File: config.mk
export PLATFORM = ihp-sg13g2
export DESIGN_NAME = regfile_arbiter_flat
export DESIGN_NICKNAME = d
export VERILOG_FILES = /design/src/rtl/regfile_arbiter_pkg.sv /design/src/rtl/regfile_arbiter_if.sv /design/src/rtl/regfile_arbiter_rr_lock_arb.sv /design/src/rtl/regfile_arbiter.sv /design/src/flat_wrapper.sv
export SDC_FILE = /design/constraint.sdc
export NUM_CORES = 1
export LEC_CHECK = 0
export BUFFER_PORTS_ARGS = -buffer_cell sg13g2_buf_2
export CORE_AREA = 18 18 89 92
export CTS_BUF_LIST = sg13g2_buf_16
export CTS_CLUSTER_DIAMETER = 200
export DETAILED_ROUTE_END_ITERATION = 8
export DIE_AREA = 0 0 107 110
export GPL_TIMING_DRIVEN = 0
export PLACE_DENSITY = 0.84
export SYNTH_ARGS = -nofsm -noshare
export SYNTH_HDL_FRONTEND = slang
export SYNTH_SLANG_ARGS = --single-unit
File: constraint.sdc
create_clock -name sysclk -period 2.15 [get_ports sysclk]
set_input_delay 0 -clock sysclk [delete_from_list [all_inputs] [get_ports sysclk]]
set_output_delay 0 -clock sysclk [all_outputs]
set_load 0.01 [all_outputs]
File: src/rtl/regfile_arbiter_pkg.sv
// rtl/regfile_arbiter_pkg.sv - shared types and constants for the register-file arbiter
package regfile_arbiter_pkg;

    localparam int DATA_W_DEF = 8;
    localparam int REQ_EXE    = 0;
    localparam int REQ_DBG    = 1;

    typedef enum logic [1:0] {
        ARB  = 2'd0,
        OWN0 = 2'd1,
        OWN1 = 2'd2
    } arb_state_t;

    typedef struct packed {
        logic valid;
        logic id;
        logic is_read;
    } rsp_s1_t;

    typedef struct packed {
        logic valid;
        logic id;
    } rsp_s2_t;

    function automatic logic [1:0] req_onehot(input logic id);
        return id ? 2'b10 : 2'b01;
    endfunction

endpackage

File: src/rtl/regfile_arbiter_if.sv
// rtl/regfile_arbiter_if.sv - requester-side command/response bundle of the arbiter
interface regfile_arbiter_if #(
    parameter int DATA_W = 8
);
    logic [1:0]          req;
    logic [1:0]          lock;
    logic [1:0]          we;
    logic [1:0]          waddr;
    logic [1:0]          raddr0;
    logic [1:0]          raddr1;
    logic [2*DATA_W-1:0] wdata;
    logic [1:0]          gnt;
    logic [1:0]          rvalid;
    logic [DATA_W-1:0]   rdata0;
    logic [DATA_W-1:0]   rdata1;

    modport master (
        output req, lock, we, waddr, raddr0, raddr1, wdata,
        input  gnt, rvalid, rdata0, rdata1
    );

    modport slave (
        input  req, lock, we, waddr, raddr0, raddr1, wdata,
        output gnt, rvalid, rdata0, rdata1
    );
endinterface

File: src/rtl/regfile_arbiter_rr_lock_arb.sv
// rtl/regfile_arbiter_rr_lock_arb.sv - round-robin two-way arbiter with bounded ownership lock
module rr_lock_arb
    import regfile_arbiter_pkg::*;
#(
    parameter int LOCK_MAX = 8,
    parameter int CNT_W    = 4
) (
    input  logic       sysclk,
    input  logic       rst,
    input  logic [1:0] req,
    input  logic [1:0] lock,
    output logic [1:0] gnt
);

    arb_state_t       state;
    arb_state_t       state_nxt;
    logic             last;
    logic             last_nxt;
    logic [CNT_W-1:0] lock_cnt;
    logic [CNT_W-1:0] lock_cnt_nxt;
    logic             own_id;
    logic             expired;

    assign own_id  = (state == OWN1);
    assign expired = (lock_cnt == CNT_W'(LOCK_MAX));

    always_ff @(posedge sysclk) begin
        if (rst) begin
            state    <= ARB;
            last     <= 1'b1;
            lock_cnt <= '0;
        end else begin
            state    <= state_nxt;
            last     <= last_nxt;
            lock_cnt <= lock_cnt_nxt;
        end
    end

    always_comb begin
        state_nxt    = state;
        last_nxt     = last;
        lock_cnt_nxt = lock_cnt;
        case (state)
            ARB: begin
                if (|gnt) begin
                    last_nxt = gnt[1];
                    if (lock[gnt[1]]) begin
                        state_nxt    = gnt[1] ? OWN1 : OWN0;
                        lock_cnt_nxt = CNT_W'(1);
                    end
                end
            end
            OWN0, OWN1: begin
                // Forced release hands the next tie to the other requester.
                if (expired) begin
                    state_nxt    = ARB;
                    last_nxt     = own_id;
                    lock_cnt_nxt = '0;
                end else begin
                    lock_cnt_nxt = lock_cnt + CNT_W'(1);
                    if (|gnt) begin
                        last_nxt = own_id;
                    end
                    if (!lock[own_id]) begin
                        state_nxt    = ARB;
                        lock_cnt_nxt = '0;
                    end
                end
            end
            default: begin
                state_nxt    = ARB;
                lock_cnt_nxt = '0;
            end
        endcase
    end

    always_comb begin
        gnt = 2'b00;
        if (!rst) begin
            case (state)
                ARB: begin
                    case (req)
                        2'b01:   gnt = 2'b01;
                        2'b10:   gnt = 2'b10;
                        2'b11:   gnt = last ? 2'b01 : 2'b10;
                        default: gnt = 2'b00;
                    endcase
                end
                OWN0, OWN1: begin
                    if (!expired && req[own_id]) begin
                        gnt = req_onehot(own_id);
                    end
                end
                default: gnt = 2'b00;
            endcase
        end
    end

endmodule

File: src/rtl/regfile_arbiter.sv
// rtl/regfile_arbiter.sv - shares the 2x8 register file between EXE and debug requesters
module regfile_arbiter
    import regfile_arbiter_pkg::*;
#(
    parameter int DATA_W   = DATA_W_DEF,
    parameter int LOCK_MAX = 8,
    parameter int CNT_W    = 4
) (
    input  logic              sysclk,
    input  logic              rst,
    regfile_arbiter_if.slave  bus,
    output logic              rf_rw,
    output logic              rf_wsel,
    output logic [1:0]        rf_rsel,
    output logic [DATA_W-1:0] rf_w,
    input  logic [DATA_W-1:0] rf_read0,
    input  logic [DATA_W-1:0] rf_read1
);

    logic [1:0]        gnt;
    logic              gnt_any;
    logic              gnt_id;
    logic              sel_we;
    logic              sel_waddr;
    logic              sel_raddr0;
    logic              sel_raddr1;
    logic [DATA_W-1:0] sel_wdata;
    rsp_s1_t           s1;
    rsp_s2_t           s2;

    rr_lock_arb #(
        .LOCK_MAX (LOCK_MAX),
        .CNT_W    (CNT_W)
    ) u_arb (
        .sysclk (sysclk),
        .rst    (rst),
        .req    (bus.req),
        .lock   (bus.lock),
        .gnt    (gnt)
    );

    assign bus.gnt = gnt;
    assign gnt_any = |gnt;
    assign gnt_id  = gnt[REQ_DBG];

    assign sel_we     = bus.we[gnt_id];
    assign sel_waddr  = bus.waddr[gnt_id];
    assign sel_raddr0 = bus.raddr0[gnt_id];
    assign sel_raddr1 = bus.raddr1[gnt_id];
    assign sel_wdata  = gnt_id ? bus.wdata[2*DATA_W-1:DATA_W] : bus.wdata[DATA_W-1:0];

    // Idle cycles issue a harmless read and keep the last address/data on the pins.
    always_ff @(posedge sysclk) begin
        if (rst) begin
            rf_rw   <= 1'b0;
            rf_wsel <= 1'b0;
            rf_rsel <= 2'b11;
            rf_w    <= '0;
        end else if (gnt_any) begin
            rf_rw   <= sel_we;
            rf_wsel <= sel_waddr;
            rf_rsel <= {~sel_raddr1, ~sel_raddr0};
            rf_w    <= sel_wdata;
        end else begin
            rf_rw   <= 1'b0;
        end
    end

    always_ff @(posedge sysclk) begin
        if (rst) begin
            s1 <= '0;
            s2 <= '0;
        end else begin
            s1.valid   <= gnt_any;
            s1.id      <= gnt_id;
            s1.is_read <= gnt_any & ~sel_we;
            s2.valid   <= s1.valid & s1.is_read;
            s2.id      <= s1.id;
        end
    end

    assign bus.rvalid = s2.valid ? req_onehot(s2.id) : 2'b00;
    assign bus.rdata0 = rf_read0;
    assign bus.rdata1 = rf_read1;

endmodule

File: src/flat_wrapper.sv
// flat-port wrapper written by rule: the top's interface ports become plain ports
module regfile_arbiter_flat import regfile_arbiter_pkg::*;
#(
    parameter int DATA_W   = DATA_W_DEF,
    parameter int LOCK_MAX = 8,
    parameter int CNT_W    = 4
)
  (sysclk, rst, rf_rw, rf_wsel, rf_rsel, rf_w, rf_read0, rf_read1, bus_req, bus_lock, bus_we, bus_waddr, bus_raddr0, bus_raddr1, bus_wdata, bus_gnt, bus_rvalid, bus_rdata0, bus_rdata1);
  regfile_arbiter_if #(.DATA_W(DATA_W)) bus_i ();
  input  logic sysclk;
  input  logic rst;
  output logic rf_rw;
  output logic rf_wsel;
  output logic [1:0] rf_rsel;
  output logic [DATA_W-1:0] rf_w;
  input  logic [DATA_W-1:0] rf_read0;
  input  logic [DATA_W-1:0] rf_read1;
  input wire logic [$bits(bus_i.req)-1:0] bus_req;
  input wire logic [$bits(bus_i.lock)-1:0] bus_lock;
  input wire logic [$bits(bus_i.we)-1:0] bus_we;
  input wire logic [$bits(bus_i.waddr)-1:0] bus_waddr;
  input wire logic [$bits(bus_i.raddr0)-1:0] bus_raddr0;
  input wire logic [$bits(bus_i.raddr1)-1:0] bus_raddr1;
  input wire logic [$bits(bus_i.wdata)-1:0] bus_wdata;
  output wire logic [$bits(bus_i.gnt)-1:0] bus_gnt;
  output wire logic [$bits(bus_i.rvalid)-1:0] bus_rvalid;
  output wire logic [$bits(bus_i.rdata0)-1:0] bus_rdata0;
  output wire logic [$bits(bus_i.rdata1)-1:0] bus_rdata1;
  assign bus_i.req = bus_req;
  assign bus_i.lock = bus_lock;
  assign bus_i.we = bus_we;
  assign bus_i.waddr = bus_waddr;
  assign bus_i.raddr0 = bus_raddr0;
  assign bus_i.raddr1 = bus_raddr1;
  assign bus_i.wdata = bus_wdata;
  assign bus_gnt = bus_i.gnt;
  assign bus_rvalid = bus_i.rvalid;
  assign bus_rdata0 = bus_i.rdata0;
  assign bus_rdata1 = bus_i.rdata1;
  regfile_arbiter #(.DATA_W(DATA_W), .LOCK_MAX(LOCK_MAX), .CNT_W(CNT_W)) u_core (.sysclk(sysclk), .rst(rst), .bus(bus_i), .rf_rw(rf_rw), .rf_wsel(rf_wsel), .rf_rsel(rf_rsel), .rf_w(rf_w), .rf_read0(rf_read0), .rf_read1(rf_read1));
endmodule
==> results of run 1 <==
-- cell type report --
cell class / count / area, um2 / area share [%]
Sequential cell: 24 / 1180 / 34.3
Tie cell: 24 / 174 / 5.08
Multi-Input combinational cell: 96 / 925 / 27.0
Timing Repair Buffer: 69 / 611 / 17.8
Inverter: 18 / 99.8 / 2.91
Buffer: 24 / 214 / 6.25
Clock buffer: 5 / 227 / 6.62
-- state kept, by name, summed over array words and instances (netlist names) --
signal / flops
u_core.s1: 3
u_core.rf_w: 8
u_core.u_arb.state: 2
u_core.rf_rw: 1
u_core.rf_wsel: 1
u_core.u_arb.lock_cnt: 4
u_core.u_arb.last: 1
u_core.rf_rsel: 2
u_core.s2: 2
-- Yosys cell counts (all sizes together), types with 3 or more instances --
master / count
a21oi: 17
and2: 3
nand2b: 5
nor2: 13
buf: 24
dfrbpq: 24
inv: 18
o21ai: 9
nand2: 17
nand3: 5
a21o: 3
a221oi: 12
-- layer usage --
metal | vias to the layer above | GRT usage, % | wire (um)
Metal1 | 728 | - | -
Metal2 | 531 | 18.7 | 3280
Metal3 | 42 | 8.93 | 2230
Metal4 | 0 | 0 | 168
Metal5 | - | 0 | 0
-- power breakdown --
| part | switching (uW) | internal, uW |
|---|---|---|
| logic | 69.6 | 64.2 |
| clock network | 126 | 338 |
| registers | 8.88 | 635 |
| total | 204 | 1040 |
-- final timing paths --
path,to,slack [ns]
worst max-delay path,u_core.rf_wsel,0.61
worst min-delay path,u_core.s1[0],0.01
worst max register to register,u_core.rf_wsel,0.61
worst min register to register,u_core.s2[1],0.25
-- cells in the final DEF, fill, tap and decap left out, types with 3 or more instances in the layout --
cell type and count:
a21oi_1 17, nor2_1 11, buf_1 26, nand2_1 17, inv_1 17, o21ai_1 9, a221oi_1 12, dfrbpq_1 24
a21o_1 3, and2_1 3, nand2b_1 5, buf_2 65, tiehi 24, buf_16 5, nand3_1 5
-- worst reg2reg max path, stage delays in order, from the launching register on --
cell      delay, ns
dfrbpq_1       0.18
buf_8          0.08
buf_1          0.13
nor2_2         0.08
and2_1         0.11
nand3_1        0.15
inv_2          0.14
buf_8          0.11
buf_1          0.18
a21oi_1        0.11
a221oi_1       0.14
-- cells by family after synthesis --
family	Yosys count	synth area share [%]
simple gates	54	19.3
compound gates	42	19.0
buf+inv	42	13.0
flops	24	48.5
other cells	1	0.300
-- through the flow --
stage	util, %	area (um2)	hold slack (ns)
final	67.6	3430	0.0143
after global placement	62.0	3140	0.124
after global routing	67.6	3430	0.0106
after detailed placement	63.2	3200	0.124
after floorplan	-	2590	0.0669
after CTS	67.6	3430	0.00664
==> reports/summary.txt, run 1 <==
initial DRC count: 65
Final Hold Viols: 0
CTS Buffer Depth: 2
Top FF cell, synth: dfrbpq_1
Ports: 78
WL/cell: 21.9 um
Max Slew Vio Count: 0
final setup fails: 0
Worst-path clk slew: 0.02 ns
worst setup path class: register to register
Synth top area share: 48.5%
GP Congestion: 0.492
Crit path required time: 2.14 ns
slew margin rel.: 88.6%
Buf+Inv Stages, Crit Path: 5
number of port buffers: 61
final period utilization: 71.4%
Final WS setup: 0.614 ns
vias in the first global route: 1297
HP Start: bus_we[0]
core area: 5070 um2
max cap viols: 0
minimum clock period: 1.54 ns
crit start category: register
critical path fanouts, max: 8
Worst path depth: 10
die area: 11800 um2
worst min path class: input port to register
Leakage: 0.124 uW
Mapped Cells: 163
# rows: 19
P&R area growth vs syn: 41.5%
Placed Cells: 255
die width: 107 um
ant diodes: 0
final wirelength: 5680 um
DRC Markers: 0
r2r startpoint: u_core.u_arb.state[1]
max frequency: 651 MHz
CP max-delay cell: dfrbpq_1
All-Layer GR Usage: 6.68%
Largest delay share family, worst path: buffers and inverters
arrival time at the worst endpoint: 1.52 ns
CTS Sinks: 24
synth top area cells: dfrbpq_1 49%, a221oi_1 7.2%, a21oi_1 6.4%, buf_1 5.4%, nand2_1 5.1%
hold_buf cts: 0
Clock Tree Root: buf_16
IR drop worst, VDD: 9510 uV
status: completed
Tapcells: 0
worst hold stages: 2
H-tree Lvls: 2
R2R cell count: 10
Pre-antenna DRT Iters: 4
GRT overflow: 0
first-pass GRT wire length: 8700 um
Num CTS Buffers: 5
Resize count post-CTS: 0
Slew @ Worst Pin: 0.286 ns
Setup WS pre-CTS: 0.636 ns
final-stage net count: 308
dpl hpwl: 4830 um
vias per cell: 5.00
post-synth top area cell: dfrbpq_1
clk_skew: 0.00165 ns
Initial Util: 47.8%
CTS tree: done
RSZ-0062 raised after global routing: false
library cells used by synthesis: 25
type of element capturing the critical path: register
Synth Area per Inst: 14.9 um2
Via Count: 1301
max incr delay on CP: 0.18 ns
fillers: 264
Cell Count, Final, Fillers Out: 260
CP Cell Sequence: buf_8 > buf_1 > nor2_2 > and2_1 > nand3_1 > inv_2 > buf_8 > buf_1 > a21oi_1 > a221oi_1
Die Y: 110 um
initial antenna violation count: 0
Final Power: 1240 uW
mapped cell area: 2420 um2
final total negative setup slack: 0 ns
largest net degree at the start of global routing: 9
Final ANT Viol Nets: 0
Critical Path Start: u_core.u_arb.state[1]
max-fanout violation count: 0
share of layout cells above drive strength 1: 28.8%
Seq/Total Area, Yosys: 48.5%
Seq cells post-synth: 24
worst skew pair latency: 0.13 ns
Synth Warn #: 1
power density cells: 362 nW/um2
number of post-CTS setup repair buffers: 0
(Power assumes the default switching activity.)
==> run 2: changes to the inputs <==
--- a/config.mk
+++ b/config.mk
@@ -6,13 +6,13 @@
 export NUM_CORES = 1
 export LEC_CHECK = 0
 export BUFFER_PORTS_ARGS = -buffer_cell sg13g2_buf_2
-export CORE_AREA = 18 18 89 92
+export CORE_AREA = 18 18 95 98
 export CTS_BUF_LIST = sg13g2_buf_16
 export CTS_CLUSTER_DIAMETER = 200
 export DETAILED_ROUTE_END_ITERATION = 8
-export DIE_AREA = 0 0 107 110
+export DIE_AREA = 0 0 113 116
 export GPL_TIMING_DRIVEN = 0
-export PLACE_DENSITY = 0.84
+export PLACE_DENSITY = 0.76
 export SYNTH_ARGS = -nofsm -noshare
 export SYNTH_HDL_FRONTEND = slang
 export SYNTH_SLANG_ARGS = --single-unit
==> constraint.sdc (replaced) <==
create_clock -name sysclk -period 1.4 [get_ports sysclk]
set_input_delay 0 -clock sysclk [delete_from_list [all_inputs] [get_ports sysclk]]
set_output_delay 0 -clock sysclk [all_outputs]
set_load 0.01 [all_outputs]
==> reports/summary.txt, run 2 (synthesis gave the netlist of run 1 again) <==
status: completed (unchanged)
register share of total power: 51.6% (was 51.8%)
max frequency: 767 MHz (was 651 MHz)
die area: 13100 um2 (was 11800 um2)
Crit path required time: 1.38 ns (was 2.14 ns)
final period utilization: 93.1% (was 71.4%)
clk_skew: 0.00165 ns (about the same)
Slew @ Worst Pin: 0.282 ns (was 0.286 ns)
IR drop worst, VDD: 3880 uV (was 9510 uV)
max cap viols: 0 (unchanged)
arrival time at the worst endpoint: 1.29 ns (was 1.52 ns)
register area: 1180 um2 (unchanged)
worst setup path class: register to register (unchanged)
HP Start: bus_we[0] (unchanged)
max-fanout violation count: 0 (unchanged)
Ports: 78 (unchanged)
Via Count: 1312 (was 1301)
CTS tree: done (unchanged)
Metal4 routed WL: 42 um (was 168 um)
share of layout cells above drive strength 1: 31.6% (was 28.8%)
Max Slew Vio Count: 0 (unchanged)
Final Power: 1920 uW (was 1240 uW)
Tapcells: 0 (unchanged)
WL Metal3: 2600 um (was 2230 um)
Clock Tree Root: buf_16 (unchanged)
r2r startpoint: u_core.u_arb.lock_cnt[0] (was u_core.u_arb.state[1])
Worst-path clk slew: 0.02 ns (about the same)
largest net degree at the start of global routing: 9 (unchanged)
Largest register FFs: 8 (unchanged)
core area: 5770 um2 (was 5070 um2)
ant diodes: 0 (unchanged)
Placed Area: 3200 um2 (unchanged)
R2R cell count: 7 (was 10)
dpl hpwl: 4780 um (was 4830 um)
most frequent cells in the layout: 70 x buf_2, 24 x dfrbpq_1, 24 x tiehi (was 65 x buf_2, 26 x buf_1, 24 x dfrbpq_1, 24 x tiehi)
r2r endpoint: u_core.rf_wsel (unchanged)
R2R Setup Slk: 0.1 ns (was 0.61 ns)
highest routed metal layer: Metal4 (unchanged)
Most flops, register: u_core.rf_w (unchanged)
fillers: 321 (was 264)
worst hold slack: 0.0183 ns (was 0.0143 ns)
Pre-antenna DRT Iters: 4 (unchanged)
die width: 113 um (was 107 um)
Leakage: 0.166 uW (was 0.124 uW)
final setup fails: 0 (unchanged)
worst hold stages: 2 (unchanged)
multi-input logic area: 929 um2 (was 925 um2)
worst min path class: input port to register (unchanged)
Regs by FF count: u_core.rf_w: 8 flops, u_core.u_arb.lock_cnt: 4 flops, u_core.s1: 3 flops (unchanged)
P&R area growth vs syn: 43.5% (was 41.5%)
number of port buffers: 61 (unchanged)
WL/cell: 22.3 um (was 21.9 um)
Final ANT Viol Nets: 0 (unchanged)
Hold EP: u_core.s1[0] (unchanged)
commonest non-fill, non-tap cell in the layout: buf_2 (unchanged)
Initial Util: 42.0% (was 47.8%)
Internal: 1600 uW (was 1040 uW)
first-pass GRT wire length: 9010 um (was 8700 um)
final wirelength: 5850 um (was 5680 um)
power density cells: 551 nW/um2 (was 362 nW/um2)
Metal2 Wirelength: 3210 um (was 3280 um)
initial antenna violation count: 0 (unchanged)
clock share of power: 37.4% (about the same)
type of element capturing the critical path: register (unchanged)
Die Y: 116 um (was 110 um)
crit start category: register (unchanged)
vias in the first global route: 1428 (was 1297)
worst skew pair latency: 0.13 ns (about the same)
Num CTS Buffers: 5 (unchanged)
design area: 3480 um2 (was 3430 um2)
DRC Markers: 0 (unchanged)
slew margin rel.: 88.8% (was 88.6%)
vias per cell: 4.99 (was 5.00)
final-stage net count: 311 (was 308)
Sw Pwr: 318 uW (was 204 uW)
GRT overflow: 0 (unchanged)
H-tree Lvls: 2 (unchanged)
GP Congestion: 0.507 (was 0.492)
minimum clock period: 1.30 ns (was 1.54 ns)
CTS Sinks: 24 (unchanged)
Final Hold Viols: 0 (unchanged)
All-Layer GR Usage: 6.28% (was 6.68%)
CTS Buffer Depth: 2 (unchanged)
final total negative setup slack: 0 ns (unchanged)
Comb pwr share: 11.0% (was 10.8%)
Critical Path Start: u_core.u_arb.lock_cnt[0] (was u_core.u_arb.state[1])
critical path fanouts, max: 8 (unchanged)
initial DRC count: 52 (was 65)
# rows: 20 (was 19)
Net Sw Frac: 16.6% (was 16.5%)
-- run 2: how the worst max path moves through the flow --
| stage | endpoint | slack [ns] | cells after the start |
|---|---|---|---|
| after global routing | u_core.rf_wsel | -0.02 | 7 |
| after floorplan | u_core.rf_w[2] | 0.39 | 6 |
| final | u_core.rf_wsel | 0.1 | 7 |
| after global placement | u_core.rf_w[4] | 0.24 | 6 |
| after detailed placement | u_core.rf_wsel | -0.11 | 10 |
| after CTS | u_core.rf_w[1] | 0.02 | 7 |
-- run 2: per-stage QoR --
stage | cells | setup slack, ns | utilization (%)
2_1_floorplan | 186 | 0.386 | -
3_3_place_gp | 247 | 0.240 | 54.5
3_5_place_dp | 255 | -0.107 | 55.5
4_1_cts | 261 | 0.0198 | 59.6
5_1_grt | 263 | -0.0244 | 60.3
6_report | 263 | 0.0960 | 60.3
-- run 2: layer usage --
metal / global-route usage [%] / vias to the layer above
Metal4: 0 / 0
Metal1: - / 736
Metal5: 0 / -
Metal3: 10.3 / 12
Metal2: 15.3 / 564
-- run 2: what timing repair did --
item,CTS,global route
resized for setup,2,8
hold buffers,0,0
pin swaps,0,4
setup buffers,1,2
endpoints found under the setup margin,7,13
-- run 2: final cells by class --
| cell class | count | share of cell area, % |
|---|---|---|
| buffer | 24 | 6.16 |
| clock buffer | 5 | 6.52 |
| inverter | 18 | 2.87 |
| multi-input combinational | 96 | 26.7 |
| sequential | 24 | 33.8 |
| tie | 24 | 5.01 |
| timing repair buffer | 72 | 18.9 |
-- run 2: critical path: stages, from the launching register on --
cell and delay, ns:
dfrbpq_1 0.21, nor2_2 0.10, nand4_1 0.20, nand3_1 0.14, buf_2 0.12, buf_2 0.13
nand2_1 0.09, a221oi_1 0.16
-- run 2: power groups by stage --
| stage | Clock (uW) | Sequential, uW | Combinational, uW |
|---|---|---|---|
| 4_1_cts | 732 | 987 | 207 |
| 3_5_place_dp | 0 | 994 | 204 |
| 5_1_grt | 757 | 991 | 237 |
| 2_1_floorplan | 0 | 998 | 102 |
| 3_3_place_gp | 0 | 994 | 195 |
| 6_report | 717 | 987 | 211 |
